<file path="config.mk">
export PLATFORM = asap7
export DESIGN_NAME = output_arbiter_flat
export DESIGN_NICKNAME = d
export VERILOG_FILES = /design/src/rtl/output_arbiter_if.sv /design/src/rtl/output_arbiter.sv /design/src/flat_wrapper.sv
export SDC_FILE = /design/constraint.sdc
export NUM_CORES = 1
export LEC_CHECK = 0
export BUFFER_PORTS_ARGS = -buffer_cell BUFx4_ASAP7_75t_R
export CAP_MARGIN = 20
export CELL_PAD_IN_SITES_DETAIL_PLACEMENT = 1
export CELL_PAD_IN_SITES_GLOBAL_PLACEMENT = 2
export CORE_UTILIZATION = 33
export CORNER = BC
export DETAILED_ROUTE_END_ITERATION = 6
export PLACE_DENSITY_LB_ADDON = 0.1
export SLEW_MARGIN = 30
export SYNTH_ARGS = -nofsm -noshare
export SYNTH_HDL_FRONTEND = slang
export SYNTH_SLANG_ARGS = --single-unit
</file>
<file path="constraint.sdc">
# times in ps, capacitances in fF
create_clock -name clk -period 230 [get_ports clk]
set_clock_uncertainty 5 [all_clocks]
set_input_delay 0 -clock clk [delete_from_list [all_inputs] [get_ports clk]]
set_output_delay 0 -clock clk [all_outputs]
set_load 5 [all_outputs]
</file>
<file path="src/rtl/output_arbiter_if.sv">
// rtl/output_arbiter_if.sv - request/flit/grant bundle between crossbar inputs and one output arbiter
interface output_arbiter_if #(
  parameter int PORTS = 4
) ();
  localparam int IW = $clog2(PORTS);

  logic [PORTS-1:0] hdr_req;
  logic [PORTS-1:0] flit_valid;
  logic [PORTS-1:0] flit_tail;
  logic             dn_ack;
  logic [PORTS-1:0] grant;
  logic [IW-1:0]    grant_idx;

  modport master (
    output hdr_req, flit_valid, flit_tail, dn_ack,
    input  grant, grant_idx
  );

  modport slave (
    input  hdr_req, flit_valid, flit_tail, dn_ack,
    output grant, grant_idx
  );
endinterface

</file>
<file path="src/rtl/output_arbiter.sv">
// rtl/output_arbiter.sv - round-robin wormhole arbiter for one crossbar output, with stall watchdog
module output_arbiter #(
  parameter int PORTS     = 4,
  parameter int MAX_STALL = 64,
  parameter int CNT_W     = 16
) (
  input  logic               clk,
  input  logic               rst,
  output_arbiter_if.slave    arb,
  output logic               busy,
  output logic               pkt_done,
  output logic               timeout,
  output logic [CNT_W-1:0]   pkt_count
);
  localparam int IW = $clog2(PORTS);
  localparam int SW = (MAX_STALL < 1) ? 1 : $clog2(MAX_STALL + 1);
  localparam logic [SW-1:0] STALL_SAT  = SW'(MAX_STALL);
  localparam logic [SW-1:0] STALL_LAST = SW'((MAX_STALL < 1) ? 0 : MAX_STALL - 1);

  typedef enum logic {IDLE, LOCKED} state_t;

  state_t           state, state_nxt;
  logic [IW-1:0]    owner, owner_nxt;
  logic [IW-1:0]    ptr, ptr_nxt;
  logic [SW-1:0]    stall_cnt, stall_nxt;
  logic [CNT_W-1:0] cnt_nxt;
  logic             done_nxt, tmo_nxt;
  logic [IW-1:0]    winner;
  logic             found;
  logic             move, stall_exp;

  // Scan starts at ptr so the previous owner is considered last.
  always_comb begin
    logic [IW-1:0] idx;
    winner = '0;
    found  = 1'b0;
    idx    = '0;
    for (int k = 0; k < PORTS; k++) begin
      idx = ptr + IW'(k);
      if (!found && arb.hdr_req[idx]) begin
        winner = idx;
        found  = 1'b1;
      end
    end
  end

  assign move      = arb.flit_valid[owner] && arb.dn_ack;
  assign stall_exp = (MAX_STALL != 0) && (stall_cnt == STALL_LAST);

  always_ff @(posedge clk or posedge rst) begin
    if (rst) begin
      state     <= IDLE;
      owner     <= '0;
      ptr       <= '0;
      stall_cnt <= '0;
      pkt_count <= '0;
      pkt_done  <= 1'b0;
      timeout   <= 1'b0;
    end else begin
      state     <= state_nxt;
      owner     <= owner_nxt;
      ptr       <= ptr_nxt;
      stall_cnt <= stall_nxt;
      pkt_count <= cnt_nxt;
      pkt_done  <= done_nxt;
      timeout   <= tmo_nxt;
    end
  end

  always_comb begin
    state_nxt = state;
    owner_nxt = owner;
    ptr_nxt   = ptr;
    stall_nxt = stall_cnt;
    cnt_nxt   = pkt_count;
    done_nxt  = 1'b0;
    tmo_nxt   = 1'b0;
    case (state)
      IDLE: begin
        if (found && arb.dn_ack) begin
          state_nxt = LOCKED;
          owner_nxt = winner;
          stall_nxt = '0;
        end
      end
      LOCKED: begin
        // A tail move takes precedence over an expiring watchdog.
        if (move) begin
          if (arb.flit_tail[owner]) begin
            state_nxt = IDLE;
            ptr_nxt   = owner + IW'(1);
            done_nxt  = 1'b1;
            cnt_nxt   = pkt_count + CNT_W'(1);
          end else begin
            stall_nxt = '0;
          end
        end else if (stall_exp) begin
          state_nxt = IDLE;
          ptr_nxt   = owner + IW'(1);
          tmo_nxt   = 1'b1;
        end else if (stall_cnt != STALL_SAT) begin
          stall_nxt = stall_cnt + SW'(1);
        end
      end
    endcase
  end

  // Grant is gated by rst so it drops with the asynchronous reset even while requests persist.
  always_comb begin
    arb.grant     = '0;
    arb.grant_idx = '0;
    busy          = 1'b0;
    if (!rst) begin
      if (state == LOCKED) begin
        arb.grant[owner] = 1'b1;
        arb.grant_idx    = owner;
        busy             = 1'b1;
      end else if (found) begin
        arb.grant[winner] = 1'b1;
        arb.grant_idx     = winner;
      end
    end
  end
endmodule

</file>
<file path="src/flat_wrapper.sv">
// flat-port wrapper written by rule: the top's interface ports become plain ports
module output_arbiter_flat 
#(
  parameter int PORTS     = 4,
  parameter int MAX_STALL = 64,
  parameter int CNT_W     = 16
)
  (clk, rst, busy, pkt_done, timeout, pkt_count, arb_hdr_req, arb_flit_valid, arb_flit_tail, arb_dn_ack, arb_grant, arb_grant_idx);
  output_arbiter_if #(.PORTS(PORTS)) arb_i ();
  input  logic clk;
  input  logic rst;
  output logic busy;
  output logic pkt_done;
  output logic timeout;
  output logic [CNT_W-1:0] pkt_count;
  input wire logic [$bits(arb_i.hdr_req)-1:0] arb_hdr_req;
  input wire logic [$bits(arb_i.flit_valid)-1:0] arb_flit_valid;
  input wire logic [$bits(arb_i.flit_tail)-1:0] arb_flit_tail;
  input wire logic [$bits(arb_i.dn_ack)-1:0] arb_dn_ack;
  output wire logic [$bits(arb_i.grant)-1:0] arb_grant;
  output wire logic [$bits(arb_i.grant_idx)-1:0] arb_grant_idx;
  assign arb_i.hdr_req = arb_hdr_req;
  assign arb_i.flit_valid = arb_flit_valid;
  assign arb_i.flit_tail = arb_flit_tail;
  assign arb_i.dn_ack = arb_dn_ack;
  assign arb_grant = arb_i.grant;
  assign arb_grant_idx = arb_i.grant_idx;
  output_arbiter #(.PORTS(PORTS), .MAX_STALL(MAX_STALL), .CNT_W(CNT_W)) u_core (.clk(clk), .rst(rst), .arb(arb_i), .busy(busy), .pkt_done(pkt_done), .timeout(timeout), .pkt_count(pkt_count));
endmodule
</file>
<file path="asap7_excerpts/config.mk">
# From asap7/config.mk (excerpt)
# A value set with ?= is a default, which the design's own settings replace.
export DONT_USE_CELLS          = *x1p*_ASAP7* *xp*_ASAP7*
export DONT_USE_CELLS          += SDF* ICG*
export IO_PLACER_H             ?= M4
export IO_PLACER_V             ?= M5
export PLACE_DENSITY ?= 0.60
export MIN_ROUTING_LAYER       ?= M2
export MIN_CLK_ROUTING_LAYER   ?= M4
export MAX_ROUTING_LAYER       ?= M7
</file>
<file path="asap7_excerpts/tech.lef">
# From asap7/lef/asap7_tech_1x_201209.lef (excerpt)
LAYER M1
  TYPE ROUTING ;
  DIRECTION VERTICAL ;
  PITCH 0.036 ;
  WIDTH 0.018 ;
END M1
LAYER M2
  TYPE ROUTING ;
  DIRECTION HORIZONTAL ;
  WIDTH 0.018 ;
  PITCH 0.045 0.036 ;
END M2
LAYER M3
  TYPE ROUTING ;
  DIRECTION VERTICAL ;
  PITCH 0.036 ;
  WIDTH 0.018 ;
END M3
LAYER M4
  TYPE ROUTING ;
  DIRECTION HORIZONTAL ;
  PITCH 0.048 ;
  WIDTH 0.024 ;
END M4
LAYER M5
  TYPE ROUTING ;
  DIRECTION VERTICAL ;
  PITCH 0.048 ;
  WIDTH 0.024 ;
END M5
LAYER M6
  TYPE ROUTING ;
  DIRECTION HORIZONTAL ;
  PITCH 0.064 ;
  WIDTH 0.032 ;
END M6
LAYER M7
  TYPE ROUTING ;
  DIRECTION VERTICAL ;
  PITCH 0.064 ;
  WIDTH 0.032 ;
  TYPE ROUTING ;
  DIRECTION VERTICAL ;
END M7
# From asap7/lef/asap7sc7p5t_28_R_1x_220121a.lef (excerpt)
SITE asap7sc7p5t
  CLASS CORE ;
  SIZE 0.054 BY 0.270 ;
END asap7sc7p5t
</file>
<file path="asap7_excerpts/setRC.tcl">
# From asap7/setRC.tcl (excerpt)
# kohm/um and fF/um, for estimates until the routed wires are extracted.
set_layer_rc -layer M2 -resistance 4.62311E-02 -capacitance 1.84542E-01
set_layer_rc -layer M3 -resistance 3.63251E-02 -capacitance 1.53955E-01
set_layer_rc -layer M4 -resistance 2.03083E-02 -capacitance 1.89434E-01
set_layer_rc -layer M5 -resistance 1.93005E-02 -capacitance 1.71593E-01
set_layer_rc -layer M6 -resistance 1.18619E-02 -capacitance 1.76146E-01
set_layer_rc -layer M7 -resistance 1.25311E-02 -capacitance 1.47030E-01
set_wire_rc -signal -resistance 3.23151E-02 -capacitance 1.73323E-01
set_wire_rc -clock -resistance 5.13971E-02 -capacitance 1.44549E-01
</file>
<file path="asap7_excerpts/cells.lib">
/* An excerpt, not the whole library; the values are those that the flow read. Cells: for some kinds
   of gate, the type with the most instances after synthesis (run 1). Some cells of the worst setup
   path after synthesis (run 1) are included. Some of that path's arcs have their delay table, in
   full. Further tables are examples, with their first few index points only. All files have the
   units and conditions of the first. Everything else is left out. */
/* asap7/lib/NLDM/asap7sc7p5t_AO_RVT_FF_nldm_211120.lib.gz */
library (asap7sc7p5t_AO_RVT_FF_nldm_211120) {
  delay_model : table_lookup;
  capacitive_load_unit (1,ff);
  leakage_power_unit : "1pW";
  time_unit : "1ps";
  voltage_unit : "1V";
  nom_temperature : 0;
  nom_voltage : 0.77;
  operating_conditions (PVT_0P77V_0C) {
    process : 1;
    temperature : 0;
    voltage : 0.77;
  }
  lu_table_template (delay_template_7x7_x1) {
    variable_1 : input_net_transition;
    variable_2 : total_output_net_capacitance;
  }
  cell (AO21x1_ASAP7_75t_R) {
    area : 0.08748;
    leakage_power () {
      value : 82.0151;
    }
    pin (Y) {
      direction : output;
      function : "(A1 * A2) + (B)";
    }
    pin (A1) {
      direction : input;
      capacitance : 0.620008;
    }
    pin (A2) {
      direction : input;
      capacitance : 0.634173;
    }
    pin (B) {
      direction : input;
      capacitance : 0.634463;
    }
  }
  cell (AOI211x1_ASAP7_75t_R) {
    area : 0.17496;
    pin (Y) {
      direction : output;
      function : "(!A1 * !B * !C) + (!A2 * !B * !C)";
      timing () {
        related_pin : "A1";
        timing_sense : negative_unate;
        timing_type : combinational;
        cell_fall (delay_template_7x7_x1) {
          index_1 ("5, 10, 20, 40, 80, 160, 320");
          index_2 ("0.72, 1.44, 2.88, 5.76, 11.52, 23.04, 46.08");
          values ( \
            "11.1803, 14.1946, 20.0739, 31.6969, 54.7263, 100.663, 192.489", \
            "12.0943, 15.143, 21.05, 32.618, 55.6875, 101.597, 193.419", \
            "13.9119, 17.0942, 22.98, 34.6337, 57.7447, 103.589, 195.404", \
            "16.8629, 20.3469, 26.8467, 38.7082, 61.7836, 107.546, 199.293", \
            "21.2204, 25.4828, 32.6533, 46.1589, 69.9087, 115.82, 207.501", \
            "27.6055, 32.8625, 41.8516, 57.3693, 84.3531, 131.966, 223.835", \
            "36.5639, 43.307, 54.657, 74.0676, 106.169, 160.604, 256.284" \
          );
        }
      }
    }
    pin (A1) {
      direction : input;
      capacitance : 0.91577;
    }
    pin (A2) {
      direction : input;
      capacitance : 0.997;
    }
    pin (B) {
      direction : input;
      capacitance : 0.975073;
    }
    pin (C) {
      direction : input;
      capacitance : 1.05968;
    }
  }
}
/* asap7/lib/NLDM/asap7sc7p5t_INVBUF_RVT_FF_nldm_220122.lib.gz */
library (asap7sc7p5t_INVBUF_RVT_FF_nldm_211120) {
  lu_table_template (delay_template_7x7_x1) {
    variable_1 : input_net_transition;
    variable_2 : total_output_net_capacitance;
  }
  cell (BUFx6f_ASAP7_75t_R) {
    area : 0.1458;
    pin (Y) {
      direction : output;
      function : "A";
      timing () {
        related_pin : "A";
        timing_sense : positive_unate;
        timing_type : combinational;
        cell_fall (delay_template_7x7_x1) {
          index_1 ("5, 10, 20, 40, 80, 160, 320");
          index_2 ("2.88, 5.76, 11.52, 23.04, 46.08, 92.16, 184.32");
          values ( \
            "11.6621, 13.293, 16.0337, 20.8956, 30.1405, 48.369, 84.7359", \
            "13.3651, 14.9841, 17.745, 22.5971, 31.841, 50.0699, 86.4332", \
            "16.4406, 18.0847, 20.795, 25.6444, 34.9128, 53.1437, 89.5148", \
            "20.8547, 22.59, 25.426, 30.38, 39.6808, 57.9089, 94.2168", \
            "27.0463, 28.9333, 31.9833, 37.1106, 46.4456, 64.7215, 101.006", \
            "35.7222, 37.8226, 41.1084, 46.4533, 55.8543, 74.0139, 110.301", \
            "48.2373, 50.5824, 54.2681, 60.1279, 69.7688, 87.9994, 124.265" \
          );
        }
      }
    }
    pin (A) {
      direction : input;
      capacitance : 1.33316;
    }
  }
  cell (INVx1_ASAP7_75t_R) {
    area : 0.04374;
    leakage_power () {
      value : 32.6162;
    }
    pin (Y) {
      direction : output;
      function : "!A";
    }
    pin (A) {
      direction : input;
      capacitance : 0.683716;
    }
  }
}
/* asap7/lib/NLDM/asap7sc7p5t_SIMPLE_RVT_FF_nldm_211120.lib.gz */
library (asap7sc7p5t_SIMPLE_RVT_FF_nldm_250407) {
  lu_table_template (delay_template_7x7) {
    variable_1 : input_net_transition;
    variable_2 : total_output_net_capacitance;
  }
  cell (AND2x2_ASAP7_75t_R) {
    area : 0.08748;
    cell_leakage_power : 91.3895;
    leakage_power () {
      value : 91.3895;
    }
    pin (Y) {
      direction : output;
      function : "(A * B)";
    }
    pin (A) {
      direction : input;
      capacitance : 0.565527;
    }
    pin (B) {
      direction : input;
      capacitance : 0.577011;
    }
  }
  cell (XNOR2x2_ASAP7_75t_R) {
    area : 0.16038;
    cell_leakage_power : 154.365;
    leakage_power () {
      value : 154.365;
    }
    pin (Y) {
      direction : output;
      function : "(A * B) + (!A * !B)";
      timing () {
        related_pin : "B";
        timing_sense : non_unate;
        timing_type : combinational;
        cell_rise (delay_template_7x7) {
          index_1 ("5, 10, 20, 40, 80, 160, 320");
          index_2 ("1.44, 2.88, 5.76, 11.52, 23.04, 46.08, 92.16");
          values ( \
            "20.2804, 22.5535, 26.6155, 34.3538, 49.5949, 79.9903, 140.713", \
            "21.748, 24.0141, 28.081, 35.8203, 51.0566, 81.4498, 142.173", \
            "24.3823, 26.647, 30.717, 38.4573, 53.7024, 84.1071, 144.818", \
            "27.984, 30.251, 34.3231, 42.0639, 57.2969, 87.6904, 148.423", \
            "33.1852, 35.4639, 39.5367, 47.2814, 62.5536, 92.9038, 153.617", \
            "40.6356, 42.9341, 47.0218, 54.7773, 70.0252, 100.459, 161.107", \
            "51.6216, 53.9281, 58.0407, 65.8239, 81.1063, 111.496, 172.279" \
          );
        }
      }
    }
    pin (A) {
      direction : input;
      capacitance : 1.08224;
    }
    pin (B) {
      direction : input;
      capacitance : 1.01434;
    }
  }
}
/* asap7/lib/NLDM/asap7sc7p5t_SEQ_RVT_FF_nldm_220123.lib */
library (asap7sc7p5t_SEQ_RVT_FF_nldm_220123) {
  power_lut_template (passive_power_template_7x1) {
    variable_1 : input_transition_time;
  }
  cell (DFFASRHQNx1_ASAP7_75t_R) {
    area : 0.37908;
    leakage_power () {
      value : 190.671;
    }
    pin (QN) {
      direction : output;
      function : "IQN";
    }
    pin (CLK) {
      direction : input;
      capacitance : 0.503152;
      internal_power () {
        when : "(!D * !RESETN * !SETN * !QN)";
        rise_power (passive_power_template_7x1) {
          index_1 ("5, 10");
          values ( \
            "0.3345, 0.32966" \
          );
        }
      }
    }
    pin (D) {
      direction : input;
      capacitance : 0.623429;
    }
    pin (RESETN) {
      direction : input;
      capacitance : 0.802909;
    }
    pin (SETN) {
      direction : input;
      capacitance : 1.16446;
    }
    ff (IQN,IQNN) {
      clear : "!SETN";
      clocked_on : "CLK";
      next_state : "!D";
      preset : "!RESETN";
    }
  }
}
</file>
-- Yosys cells after proc, flatten, opt, wreduce, memory -nomap -nowiden
Index checks and enable logic that the tools add are counted.
- equality and inequality tests: 7
- $add $sub $neg: 6
- muxes and demuxes: 52
- order comparisons: 8
- bitwise operators: 1
- reduce and logical (&&, ||, !) cells: 15
- operator list (kind ; count):
    $mux W7 ; 5
    $mux W1 ; 24
    $mux W2 ; 10
    $lt A2 B3 Y1 const B ; 6
    $add A16 B1 Y16 const B ; 1
    $pmux W7 S2 ; 1
    $bmux W1 S2 ; 6
    $mux W4 ; 3
    $ne A3 B3 Y1 const B ; 3
    $add A7 B1 Y7 const B ; 1
    $eq A7 B6 Y1 const B ; 1
    $logic_and A1 B1 Y1 ; 7
    $ne A7 B7 Y1 const B ; 1
    $reduce_and A3 Y1 ; 2
    $add A2 B1 Y2 const B ; 2
    $add A2 B2 Y2 const B ; 2
    $demux W1 S2 ; 2
    $ge A2 B1 Y1 const B ; 2
    $reduce_and A4 Y1 ; 1
    $logic_not A1 Y1 ; 3
    $ne A2 B1 Y1 const B ; 1
    $ne A2 B2 Y1 const B ; 1
    $pmux W1 S2 ; 1
    $reduce_and A2 Y1 ; 1
    2 further kinds ; 2
- bits in registers: 30
- input bits: 15

-- Depth between registers and ports, before layout
Gate-level depths: netlist (run 1).
- depth after elaboration: 19
- gate-level depth with buffers: 7
- depth with buffers taken out: 6

-- Worst setup path before layout (run 1)
No wires, ideal clock.
- path type: flip-flop to flip-flop
- start point: register u_core.owner[1]
- end point: register u_core.pkt_count[4]
- slack: -1.0 ps
- setup time: 14.7 ps
- data arrival time: 211.3 ps
- period minus slack after synthesis: 231.0 ps
- stages on the path, launching flop included: 8
- path through: DFFASRHQNx1 BUFx6f INVx2 AOI211x1 OR5x1 OR3x1 OR3x1 XNOR2x2
- cells in the longest elaborated chain, start to end: 4
- RTL lines (what ; line ; text):
    start, declared ; output_arbiter.sv:23 ; logic [IW-1:0] owner, owner_nxt;
    start signal, assigned ; output_arbiter.sv:61 ; owner <= owner_nxt;
    $bmux W1 S2 ; output_arbiter.sv:47 ; assign move = arb.flit_valid[owner] && arb.dn_ack;
    $mux W1 (implied by the code) ; output_arbiter.sv:47 ;
    $logic_and A1 B1 Y1 ; output_arbiter.sv:47 ;
    $reduce_and A3 Y1 (no source line) * ; - ;
    end signal, assigned ; output_arbiter.sv:64 ; pkt_count <= cnt_nxt;
    end, declared ; output_arbiter.sv:13 ; output logic [CNT_W-1:0] pkt_count
Mark *: on every way between the ends. The rest lies on a longest branch, timed or not. The select of a mux whose other input is x is not followed.
A chain may end at the register's enable or synchronous reset.

-- Worst setup path in the final report (run 1)
Same ends and word-level chain as after synthesis.

-- The excerpt's cells in the synthesized netlist (run 1)
- cells by type (cell type ; count ; total area (um^2)):
    INVx1 ; 36 ; 1.575
    DFFASRHQNx1 ; 30 ; 11.372
    XNOR2x2 ; 14 ; 2.245
    AO21x1 ; 13 ; 1.137
    AND2x2 ; 11 ; 0.962
    AOI211x1 ; 2 ; 0.350
    BUFx6f ; 2 ; 0.292
    other types (23) ; 79 ; 8.296
    all cells ; 187 ; 26.229

-- Worst setup path after synthesis (run 1), arc by arc
No wires, ideal clock.
- path type: flip-flop to flip-flop
- clock arrival at the launching flip-flop: 0.0 ps
- arc by arc (cell type ; arc ; edge in and out ; input transition (ps) ; load capacitance (fF) ; arc delay (ps)):
    DFFASRHQNx1 ; CLK -> QN ; rise -> fall ; 0.0 ; 2.37 ; 43.0
    BUFx6f ; A -> Y ; fall -> fall ; 24.1 ; 7.50 ; 19.8
    INVx2 ; A -> Y ; fall -> rise ; 10.3 ; 4.56 ; 10.8
    AOI211x1 ; A1 -> Y ; rise -> fall ; 15.6 ; 0.56 ; 12.4
    OR5x1 ; E -> Y ; fall -> fall ; 16.0 ; 4.59 ; 46.6
    OR3x1 ; C -> Y ; fall -> fall ; 30.7 ; 4.33 ; 34.4
    OR3x1 ; C -> Y ; fall -> fall ; 26.0 ; 0.92 ; 23.8
    XNOR2x2 ; B -> Y ; fall -> rise ; 9.9 ; 0.62 ; 20.4
- data arrival time: 211.3 ps
- required time: 210.3 ps
- slack: -1.0 ps

==> summary.md, run 1 <==
| Metric | Value |
|---|---|
| Outcome | `finished with violations` |
| Failing checks | `negative hold slack, negative setup slack` |
| Synth Register Bits | `30` |
| Tot GR Track Use | `5.490%` |
| Number of setup violations in the final report | `6` |
| First-pass GRT wire length | `857 um` |
| Clock slew at reported path FFs | `22 ps` |
| Slew @ Worst Pin | `74.57 ps` |
| Crit path DAT | `255 ps` |
| Worst-skew pair later-pin latency | `37 ps` |
| Nets | `298` |
| Worst-path cell chain | `BUFx6f -> NAND2x2 -> OA211x2 -> OR5x2 -> OR3x2 -> OR3x1 -> XNOR2x2` |
| Ports | `40` |
| Top Family by Delay on Critical Path | `simple AND/OR/NAND/NOR gates` |
| DR vias/cell | `5.778` |
| Initial Util | `34.28%` |
| Sequential-to-total area share from yosys stat | `43.36%` |
| Crit path time final | `235.7 ps` |
| CTS H-tree depth | `2` |
| Synthesized area | `26.23 sq um` |
| Ys flop type | `DFFASRHQNx1` |
| Synth cell types | `30` |
| Syn Area/Cell | `0.1403 sq um` |
| RSZ-0062 raised after global routing | `yes` |
| # fillers | `500` |
| R2R Path End | `u_core.pkt_count[4]$_DFFE_PP0P_` |
| Comb pwr share | `60.4%` |
| Hpwl dp | `419.4 um` |
| Clock sinks | `30` |
| Core area | `76.52 sq um` |
| FF-to-FF Start | `u_core.owner[1]$_DFFE_PP0P_` |
| Overall power | `0.9905 mW` |
| Crit path depth | `7` |
| Startpoint types | `register` |
| M3 routed WL | `253 um` |
| Largest net degree at the start of global routing | `32` |
| Pwr dens | `27640 nW/um^2` |
| Final worst setup slack | `-5.697 ps` |
| Slew margin rel. | `76.70%` |
| Leakage power figure | `19.83 nW` |
| Crit path from | `u_core.owner[1]$_DFFE_PP0P_` |
| Grt total ovfl | `0` |
| CTS tree | `built` |
| Die Y | `10.92 um` |
| Switching share of power | `40.66%` |
| Worst min-delay path class | `in2async` |
| Die area | `119.1 sq um` |
| CP bufs+invs | `1` |
| Max VDD drop | `5.165 mV` |
| Post-Place Setup Slack | `-6.734 ps` |
| Max Root-Sink Buffers | `2` |
| Final Max Slew Viols | `0` |
| Vias in the first global route | `1849` |
| Drt total wl | `533 um` |
| Post-DR wirelength/cell | `1.536 um` |
| Placer Congestion | `0.5309` |
| Detailed-route DRC error count | `0` |
| Final Non-Filler Cells | `347` |
| Sequential Power Share | `27.4%` |
| Fmax | `4243 MHz` |
| DRT Pass-1 Iters | `2` |
| Pint | `0.5877 mW` |
| Die W | `10.92 um` |
| Final hold slack | `-0.5564 ps` |
| Final hold violations | `2` |
| DR vias | `2005` |
| Clock share of power | `12.2%` |
| CP Capture Type | `register` |
| DRT iter0 DRCs | `36` |
| Placed Cells | `337` |
| Area Growth Syn to Fin | `36.63%` |
| Total CTS buffers | `5` |
| Share of cells above drive strength 1 | `41.34%` |
| R2r setup slk | `-6 ps` |
| Post-Syn Instances | `187` |
| Async set-or-reset flop fraction in the synthesized netlist | `100.0%` |
| Rows | `32` |
| Root Driver | `BUFx2` |
| Switch Pwr | `0.4028 mW` |
| WL M2 | `222 um` |
| Register-to-Register Path Depth | `7` |
| Port Buffers | `39` |
| M4 wire length | `34 um` |
| Critical Path Max Stage Delay | `45 ps` |
| Maxcap violations | `0` |
| YS warnings | `1` |
| CP Data Required Time | `250 ps` |
| Final Cycle Share | `102.5%` |
| Crit Path Category | `reg2reg` |
| Routed Antenna Nets | `0` |
| Max FO, Critical Path | `9` |
| Final core occ | `46.84%` |
| Antenna diodes | `0` |
| Critical Path Sink | `u_core.pkt_count[4]$_DFFE_PP0P_` |
| Slowest cell on crit path | `DFFASRHQNx1` |
[logic make-up (layout without fill, tap and decap cells)]
kind of cell / after synthesis / count (layout) / synth area share (%)
AOI/OAI and AO/OA: 45 / 45 / 20.01
other: 1 / 30 / 0.1668
and+or+nand+nor: 54 / 54 / 18.62
DFF: 30 / 30 / 43.36
xor gates and xnor gates: 16 / 16 / 9.839
buffers and inverters: 41 / 108 / 8.004
[cell type report]
class / instances / area [sq um] / share of cell area [%]
clock inverter: 1 / 0.07290 / 0.2034
inverter: 38 / 1.750 / 4.882
tie: 30 / 1.312 / 3.662
timing repair buffer: 63 / 6.124 / 17.09
sequential: 30 / 11.37 / 31.73
multi-input combinational: 115 / 12.80 / 35.72
tap: 64 / 1.866 / 5.207
clock buffer: 6 / 0.5395 / 1.505
[cells in the final DEF, fill, tap and decap left out, types with 6 or more instances in the layout]
cell         synthesis  layout
INVx1               36      35
OR2x2                6       6
AO32x1               9       9
BUFx3                1      22
TIEHIx1              1      30
NOR2x1               8       8
AO21x1              13      13
OR3x1                9       8
DFFASRHQNx1         30      30
XNOR2x2             14      14
NAND2x1              8       7
AND2x2              11      11
OR4x1                7       7
BUFx2                0       6
BUFx4                0      39
[metal layers]
layer  up-vias  GRT usage (%)  part of all wire, %
M2        1124          12.14                   42
M6           0              0                    0
M5           0          2.257                  4.3
M1         791              -                    -
M4          24          2.474                  6.4
M7           -              0                    0
M3          66          10.16                   47
[registers in the layout, indices dropped and copies added, names as in the netlist]
register and count:
u_core.owner 2, u_core.stall_cnt 7, u_core.pkt_done 1, u_core.pkt_count 16, u_core.state 1, u_core.timeout 1, u_core.ptr 2
[tightest hold or removal path, stage by stage]
cell,delay (ps)
BUFx2,10
BUFx4,17
INVx1,7
BUFx3,33
[how the worst min path moves through the flow]
stage                     slack [ps]  cells after the start        from                               to
after floorplan                   12                      2  arb_dn_ack  u_core.stall_cnt[5]$_DFFE_PP0P_
after global placement            31                      3         rst      u_core.owner[1]$_DFFE_PP0P_
after detailed placement          31                      3         rst      u_core.owner[1]$_DFFE_PP0P_
after CTS                        0.5                      3  arb_dn_ack      u_core.owner[0]$_DFFE_PP0P_
after global routing             0.5                      4         rst      u_core.owner[0]$_DFFE_PP0P_
final                           -0.6                      4         rst      u_core.owner[0]$_DFFE_PP0P_
[metrics by stage]
step           area [sq um]  setup TNS [ps]
6_report              35.84          -22.06
3_5_place_dp          34.88          -24.60
5_1_grt               35.84          -67.92
2_1_floorplan         27.51          -1.417
3_3_place_gp          34.88          -17.62
4_1_cts               35.69          -27.48
[cells in the mapped netlist, types with 5 or more instances]
master	instances	area (sq um)
AO32x1	9	1.050
OR4x1	7	0.7144
AO21x1	13	1.137
NAND2x1	8	0.6998
NOR2x1	8	0.6998
INVx1	36	1.575
OA211x2	5	0.5832
AND2x2	11	0.9623
OR2x2	6	0.5249
OR3x1	9	0.7873
XNOR2x2	14	2.245
DFFASRHQNx1	30	11.37
[power by group through the flow]
stage / registers [mW] / clock network [mW] / logic (mW)
2_1_floorplan: 0.276 / 0 / 0.430
3_3_place_gp: 0.276 / 0 / 0.590
6_report: 0.272 / 0.121 / 0.598
3_5_place_dp: 0.276 / 0 / 0.589
4_1_cts: 0.272 / 0.124 / 0.597
5_1_grt: 0.275 / 0.128 / 0.625
[what timing repair did]
| action | in CTS | in global routing |
|---|---|---|
| pin swaps | 1 | 5 |
| gates resized for setup | 3 | 1 |
| hold endpoints to repair | 30 | 0 |
| setup buffers | 1 | 1 |
| setup endpoints to repair | 10 | 13 |
| hold buffers | 1 | 0 |
No activity file was read; power rests on OpenSTA's default activity.
==> inputs of run 2 (changes only) <==
RECOVER_POWER = 100   (was unset)
==> run 2 against run 1 <==
The flow finishes with violations (negative setup slack). First-iteration DRC count up 31%. Global-route usage unchanged. Fmax about the same. Cell count unchanged. Combinational power down 0.7%. Non-clock buffer count unchanged. Die area unchanged. Utilization down 0.11 points. Sequential cell count unchanged. Register-to-register slack about the same. Power down 0.48%. Critical path type unchanged. Largest power group unchanged. Highest routed layer unchanged.
==> summary.md, run 2 (synthesized netlist as in run 1, its figures left out) <==
| Metric | Value |
|---|---|
| Largest register FFs | `16 (unchanged)` |
| Outcome | `finished with violations (unchanged)` |
| Core area | `76.52 sq um (unchanged)` |
| Die area | `119.1 sq um (unchanged)` |
| Die Y | `10.92 um (unchanged)` |
| Root Driver | `BUFx2 (unchanged)` |
| Routed Antenna Nets | `0 (unchanged)` |
| Worst-path cell chain | `BUFx6f -> NAND2x2 -> OA211x2 -> OR5x2 -> OR3x2 -> OR3x1 -> XNOR2x2 (unchanged)` |
| Share of cells above drive strength 1 | `40.99% (was 41.34%)` |
| Post-DR wirelength/cell | `1.533 um (was 1.536 um)` |
| Max FO, Critical Path | `9 (unchanged)` |
| Grt total ovfl | `0 (unchanged)` |
| Failing checks | `negative setup slack (was negative hold slack, negative setup slack)` |
| Crit path time final | `235.7 ps (about the same)` |
| Pint | `0.5843 mW (was 0.5877 mW)` |
| Final Max Slew Viols | `0 (unchanged)` |
| Max Root-Sink Buffers | `2 (unchanged)` |
| Vias in the first global route | `1849 (unchanged)` |
| DR vias | `1994 (was 2005)` |
| Ports | `40 (unchanged)` |
| Rows | `32 (unchanged)` |
| Slew @ Worst Pin | `103.8 ps (was 74.57 ps)` |
| Comb pwr share | `60.3% (was 60.4%)` |
| Largest net degree at the start of global routing | `32 (unchanged)` |
| DR vias/cell | `5.746 (was 5.778)` |
| Crit Path Category | `reg2reg (unchanged)` |
| DRT iter0 DRCs | `47 (was 36)` |
| Clock slew at reported path FFs | `22 ps (about the same)` |
| DRT Pass-1 Iters | `2 (unchanged)` |
| Final worst setup slack | `-5.737 ps (was -5.697 ps)` |
| Clock share of power | `12.3% (was 12.2%)` |
| Initial Util | `34.28% (unchanged)` |
| Final hold violations | `0 (was 2)` |
| Total CTS buffers | `5 (unchanged)` |
| CTS H-tree depth | `2 (unchanged)` |
| Placer Congestion | `0.5309 (unchanged)` |
| CTS tree | `built (unchanged)` |
| Startpoint types | `register (unchanged)` |
| Worst-skew pair later-pin latency | `37 ps (about the same)` |
| Nets | `298 (unchanged)` |
| Antenna diodes | `0 (unchanged)` |
| Number of setup violations in the final report | `6 (unchanged)` |
| Clock sinks | `30 (unchanged)` |
| Pwr dens | `27570 nW/um^2 (was 27640 nW/um^2)` |
| Area Growth Syn to Fin | `36.30% (was 36.63%)` |
| Sequential Power Share | `27.4% (about the same)` |
| Post-Place Setup Slack | `-6.734 ps (unchanged)` |
| Crit path DAT | `255 ps (about the same)` |
| Drt total wl | `532 um (was 533 um)` |
| Most frequent cells in the layout | `BUFx4, INVx1, DFFASRHQNx1, TIEHIx1, BUFx3 (unchanged)` |
| Top Family by Delay on Critical Path | `simple AND/OR/NAND/NOR gates (unchanged)` |
| Tot GR Track Use | `5.490% (unchanged)` |
| Overall power | `0.9857 mW (was 0.9905 mW)` |
| First-pass GRT wire length | `857 um (unchanged)` |
| Maxcap violations | `0 (unchanged)` |
| Switch Pwr | `0.4014 mW (was 0.4028 mW)` |
| Detailed-route DRC error count | `0 (unchanged)` |
| Slew margin rel. | `67.58% (was 76.70%)` |
| Slowest cell on crit path | `DFFASRHQNx1 (unchanged)` |
| Fmax | `4242 MHz (was 4243 MHz)` |
| Final hold slack | `1.334 ps (was -0.5564 ps)` |
| Max VDD drop | `5.096 mV (was 5.165 mV)` |
| RSZ-0062 raised after global routing | `yes (unchanged)` |
| Commonest non-fill, non-tap cell in the layout | `BUFx4 (unchanged)` |
| CP Capture Type | `register (unchanged)` |
| Final Cycle Share | `102.5% (about the same)` |
| Hpwl dp | `419.4 um (unchanged)` |
| Final core occ | `46.72% (was 46.84%)` |
| Top reg by flops | `u_core.pkt_count (unchanged)` |
| Die W | `10.92 um (unchanged)` |
| Switching share of power | `40.72% (was 40.66%)` |
| Leakage power figure | `19.67 nW (was 19.83 nW)` |
| Worst min-delay path class | `in2reg (was in2async)` |
| Port Buffers | `39 (unchanged)` |
| CP Data Required Time | `250 ps (about the same)` |
| CP bufs+invs | `1 (unchanged)` |
| Critical Path Max Stage Delay | `45 ps (about the same)` |
| Biggest regs | `u_core.pkt_count: 16 flops, u_core.stall_cnt: 7 flops (unchanged)` |
run 2: cell count changes in the layout (fill, tap and decap cells not counted):
cell and change:
INVx1 +1, BUFx3 -5, BUFx2 +5, INVx2 -1
run 2: power groups by stage:
stage | Combinational (mW) | Sequential, mW | Clock, mW
2_1_floorplan | 0.430 | 0.276 | 0
3_3_place_gp | 0.590 | 0.276 | 0
3_5_place_dp | 0.589 | 0.276 | 0
4_1_cts | 0.597 | 0.272 | 0.124
5_1_grt | 0.621 | 0.274 | 0.128
6_report | 0.594 | 0.270 | 0.121
run 2: per-stage QoR:
step                      instance area (sq um)  setup TNS [ps]  instances
after floorplan                           27.51          -1.417        216
after global placement                    34.88          -17.62        337
after detailed placement                  34.88          -24.60        337
after CTS                                 35.69          -27.48        346
after global routing                      35.75          -81.63        347
final                                     35.75          -21.81        347
run 2: tightest hold or removal path, delay by kind of cell:
kind                   cells  cell delay [ps]
and+or+nand+nor            2               28
buffers and inverters      2               27
run 2: routing by layer:
| layer | wire [um] | track usage [%] | vias to the layer above |
|---|---|---|---|
| M7 | 0 | 0 | - |
| M6 | 0 | 0 | 0 |
| M5 | 23 | 2.257 | 0 |
| M4 | 34 | 2.474 | 24 |
| M3 | 251 | 10.16 | 64 |
| M2 | 223 | 12.14 | 1115 |
| M1 | - | - | 791 |
run 2: final cells by class:
class / count / area [sq um]
Clock buffer: 6 / 0.5395
Tie cell: 30 / 1.312
Fill cell: 505 / 40.77
Tap cell: 64 / 1.866
Multi-Input combinational cell: 115 / 12.80
Clock inverter: 1 / 0.07290
Sequential cell: 30 / 11.37
Inverter: 38 / 1.735
Timing Repair Buffer: 63 / 6.051
run 2: worst paths after layout:
check / start / cells past startpoint / endpoint / slack, ps
max in group asynchronous: rst / 4 / u_core.stall_cnt[5]$_DFFE_PP0P_ / 185
min reg2reg: u_core.pkt_count[15]$_DFFE_PP0P_ / 2 / u_core.pkt_count[15]$_DFFE_PP0P_ / 37
max: u_core.owner[1]$_DFFE_PP0P_ / 7 / u_core.pkt_count[4]$_DFFE_PP0P_ / -6
min: arb_dn_ack / 4 / u_core.pkt_done$_DFF_PP0_ / 1
min in group asynchronous: rst / 4 / u_core.owner[0]$_DFFE_PP0P_ / 9
max reg2reg: u_core.owner[1]$_DFFE_PP0P_ / 7 / u_core.pkt_count[4]$_DFFE_PP0P_ / -6
run 2: timing repair:
item / CTS / global route
pin swaps: 1 / 5
setup buffers: 1 / 1
hold endpoints to repair: 30 / 0
hold buffers: 1 / 0
endpoints found under the setup margin: 10 / 13
gates resized for setup: 3 / 1
==> inputs of run 3 (changes only) <==
TNS_END_PERCENT = 5   (was unset)
==> run 3 against run 2 <==
The run still ends with negative setup slack unresolved. Highest routed layer unchanged. Register-to-register slack worse by 2 ps. Cell area decreased by 0.41%. Clock power fell by 6%. Utilization decreased by 0.19 points. Count of clock-buffer cells in the layout is the same. Worst hold slack got worse by 0.46 ps. Sequential power about the same. Global-route usage rose by 0.26 points. Routed wire length fell by 0.75%. Power decreased by 1.6%. Critical path type unchanged.
==> summary.md, run 3 (synthesized netlist as in run 1, its figures left out) <==
| Metric | Value |
|---|---|
| Outcome | `finished with violations (unchanged)` |
| Failing checks | `negative setup slack (unchanged)` |
| DRT Pass-1 Iters | `3 (was 2)` |
| Worst Hold End | `u_core.owner[0]$_DFFE_PP0P_ (was u_core.pkt_done$_DFF_PP0_)` |
| Tot GR Track Use | `5.750% (was 5.490%)` |
| Most frequent cells in the layout | `BUFx4, INVx1, DFFASRHQNx1, TIEHIx1 (was BUFx4, INVx1, DFFASRHQNx1, TIEHIx1, BUFx3)` |
| Die W | `10.92 um (unchanged)` |
| Grt total ovfl | `0 (unchanged)` |
| R2r setup slk | `-8 ps (was -6 ps)` |
| Clock slew at reported path FFs | `21 ps (was 22 ps)` |
| Drt total wl | `528 um (was 532 um)` |
| Crit path time final | `237.5 ps (was 235.7 ps)` |
| Hold Crit Depth | `4 (unchanged)` |
| Initial Util | `34.28% (unchanged)` |
| Detailed-route DRC error count | `0 (unchanged)` |
| Die area | `119.1 sq um (unchanged)` |
| Final core occ | `46.53% (was 46.72%)` |
| Largest net degree at the start of global routing | `32 (unchanged)` |
| DRT iter0 DRCs | `34 (was 47)` |
| DR vias | `1954 (was 1994)` |
| Root Driver | `BUFx2 (unchanged)` |
| # fillers | `542 (was 505)` |
| Hold Path Origin | `arb_hdr_req[1] (was arb_dn_ack)` |
| Area Growth Syn to Fin | `35.74% (was 36.30%)` |
| Final Max Slew Viols | `0 (unchanged)` |
| Post-DR wirelength/cell | `1.526 um (was 1.533 um)` |
| Share of cells above drive strength 1 | `40.07% (was 40.99%)` |
| Post-Place Setup Slack | `-5.982 ps (was -6.734 ps)` |
| First-pass GRT wire length | `904 um (was 857 um)` |
| Crit Path Category | `reg2reg (unchanged)` |
| Final Cycle Share | `103.3% (was 102.5%)` |
| Biggest regs | `u_core.pkt_count: 16 flops, u_core.stall_cnt: 7 flops (unchanged)` |
| Pint | `0.5758 mW (was 0.5843 mW)` |
| CP Data Required Time | `247 ps (was 250 ps)` |
| Pwr dens | `27230 nW/um^2 (was 27570 nW/um^2)` |
| Max FO, Critical Path | `9 (unchanged)` |
| Clock sinks | `30 (unchanged)` |
| Placer Congestion | `0.5255 (was 0.5309)` |
| Startpoint types | `register (unchanged)` |
| Core area | `76.52 sq um (unchanged)` |
| Clock share of power | `11.7% (was 12.3%)` |
| Worst min-delay path class | `in2reg (unchanged)` |
| Largest register FFs | `16 (unchanged)` |
| Slew @ Worst Pin | `104.5 ps (was 103.8 ps)` |
| Fmax | `4210 MHz (was 4242 MHz)` |
| CTS tree | `built (unchanged)` |
| Comb pwr share | `60.3% (about the same)` |
| Sequential Power Share | `27.9% (was 27.4%)` |
| Ports | `40 (unchanged)` |
| Max Root-Sink Buffers | `2 (unchanged)` |
| Antenna diodes | `0 (unchanged)` |
| Top reg by flops | `u_core.pkt_count (unchanged)` |
| DR vias/cell | `5.647 (was 5.746)` |
| Crit path DAT | `255 ps (about the same)` |
| FF-to-FF Start | `u_core.owner[1]$_DFFE_PP0P_ (unchanged)` |
| Die Y | `10.92 um (unchanged)` |
| Slew margin rel. | `67.34% (was 67.58%)` |
| Maxcap violations | `0 (unchanged)` |
| Vias in the first global route | `1982 (was 1849)` |
| Switching share of power | `40.60% (was 40.72%)` |
| Switch Pwr | `0.3936 mW (was 0.4014 mW)` |
| R2R Path End | `u_core.pkt_count[15]$_DFFE_PP0P_ (was u_core.pkt_count[4]$_DFFE_PP0P_)` |
| Commonest non-fill, non-tap cell in the layout | `BUFx4 (unchanged)` |
| RSZ-0062 raised after global routing | `yes (unchanged)` |
| Final worst setup slack | `-7.523 ps (was -5.737 ps)` |
| Number of setup violations in the final report | `8 (was 6)` |
| Hpwl dp | `418 um (was 419.4 um)` |
| Max VDD drop | `4.659 mV (was 5.096 mV)` |
| Final hold violations | `0 (unchanged)` |
| Rows | `32 (unchanged)` |
| Nets | `298 (unchanged)` |
| Worst-skew pair later-pin latency | `36 ps (was 37 ps)` |
| Total CTS buffers | `5 (unchanged)` |
| CTS H-tree depth | `2 (unchanged)` |
| Routed Antenna Nets | `0 (unchanged)` |
| Register-to-Register Path Depth | `7 (unchanged)` |
| Port Buffers | `39 (unchanged)` |
| CP Capture Type | `register (unchanged)` |
| Leakage power figure | `19.64 nW (was 19.67 nW)` |
[run 3: changes by cell type in the layout (fill, tap and decap cells not counted)]
cell / delta
INVx3: -2
BUFx2: +3
BUFx6f: +1
OR3x2: -1
INVx2: +1
NAND2x1: +1
NAND2x2: -1
OR3x1: +1
BUFx3: -4
[run 3: cell type report]
type / instances / area (sq um) / area share, %
flip-flops and latches: 30 / 11.37 / 31.94
tie cells: 30 / 1.312 / 3.685
repair buffers: 63 / 6.065 / 17.04
multi-input cells: 115 / 12.73 / 35.75
inverters: 38 / 1.720 / 4.832
clock buffers: 6 / 0.5395 / 1.515
well taps: 64 / 1.866 / 5.242
[run 3: power groups by stage]
stage	Sequential, mW	Clock (mW)	Combinational (mW)
finish	0.271	0.114	0.585
global placement	0.276	0	0.594
detailed placement	0.276	0	0.593
global route	0.275	0.122	0.613
floorplan	0.276	0	0.429
CTS	0.271	0.117	0.597
[run 3: worst max-delay path, stage by stage, from the launching register on]
cell         delay, ps
DFFASRHQNx1         45
BUFx6f              17
NAND2x1              6
OA211x2             25
OR5x2               45
OR5x1               39
OR3x1               28
XNOR2x1             10
[run 3: how the worst max path moves through the flow]
stage,start,cells past startpoint,slack (ps),to
6_report,u_core.owner[1]$_DFFE_PP0P_,7,-8,u_core.pkt_count[15]$_DFFE_PP0P_
5_1_grt,u_core.owner[1]$_DFFE_PP0P_,7,-14,u_core.pkt_count[15]$_DFFE_PP0P_
4_1_cts,u_core.owner[1]$_DFFE_PP0P_,7,-7,u_core.pkt_count[15]$_DFFE_PP0P_
3_5_place_dp,u_core.owner[1]$_DFFE_PP0P_,7,-6,u_core.pkt_count[15]$_DFFE_PP0P_
3_3_place_gp,u_core.owner[1]$_DFFE_PP0P_,7,-5,u_core.pkt_count[15]$_DFFE_PP0P_
2_1_floorplan,u_core.owner[1]$_DFFE_PP0P_,7,-1,u_core.pkt_count[4]$_DFFE_PP0P_
[run 3: what timing repair did]
| action | 4_1_cts | 5_1_grt |
|---|---|---|
| setup buffers | 0 | 0 |
| endpoints found under the setup margin | 8 | 18 |
| hold buffers | 1 | 0 |
| endpoints found under the hold margin | 30 | 0 |
| resized for setup | 1 | 1 |
| pin swaps | 2 | 6 |
[run 3: routing by layer]
| metal | part of all wire, % | GRT usage [%] | wire (um) |
|---|---|---|---|
| M7 | 0 | 0 | 0 |
| M6 | 0 | 0 | 0 |
| M5 | 4.7 | 2.361 | 25 |
| M4 | 5.5 | 2.240 | 29 |
| M3 | 47 | 10.88 | 248 |
| M2 | 43 | 12.77 | 225 |
[run 3: per-stage QoR]
step | hold slack (ps) | total power [mW] | cells | setup TNS [ps] | area (sq um)
detailed placement | 31.21 | 0.8696 | 339 | -19.91 | 35.09
CTS | 0.9978 | 0.9854 | 346 | -28.60 | 35.72
global placement | 30.78 | 0.8702 | 339 | -12.38 | 35.09
global route | 0.3138 | 1.010 | 346 | -83.69 | 35.60
finish | 0.8742 | 0.9695 | 346 | -30.57 | 35.60
floorplan | 12.41 | 0.7050 | 216 | -1.721 | 27.50
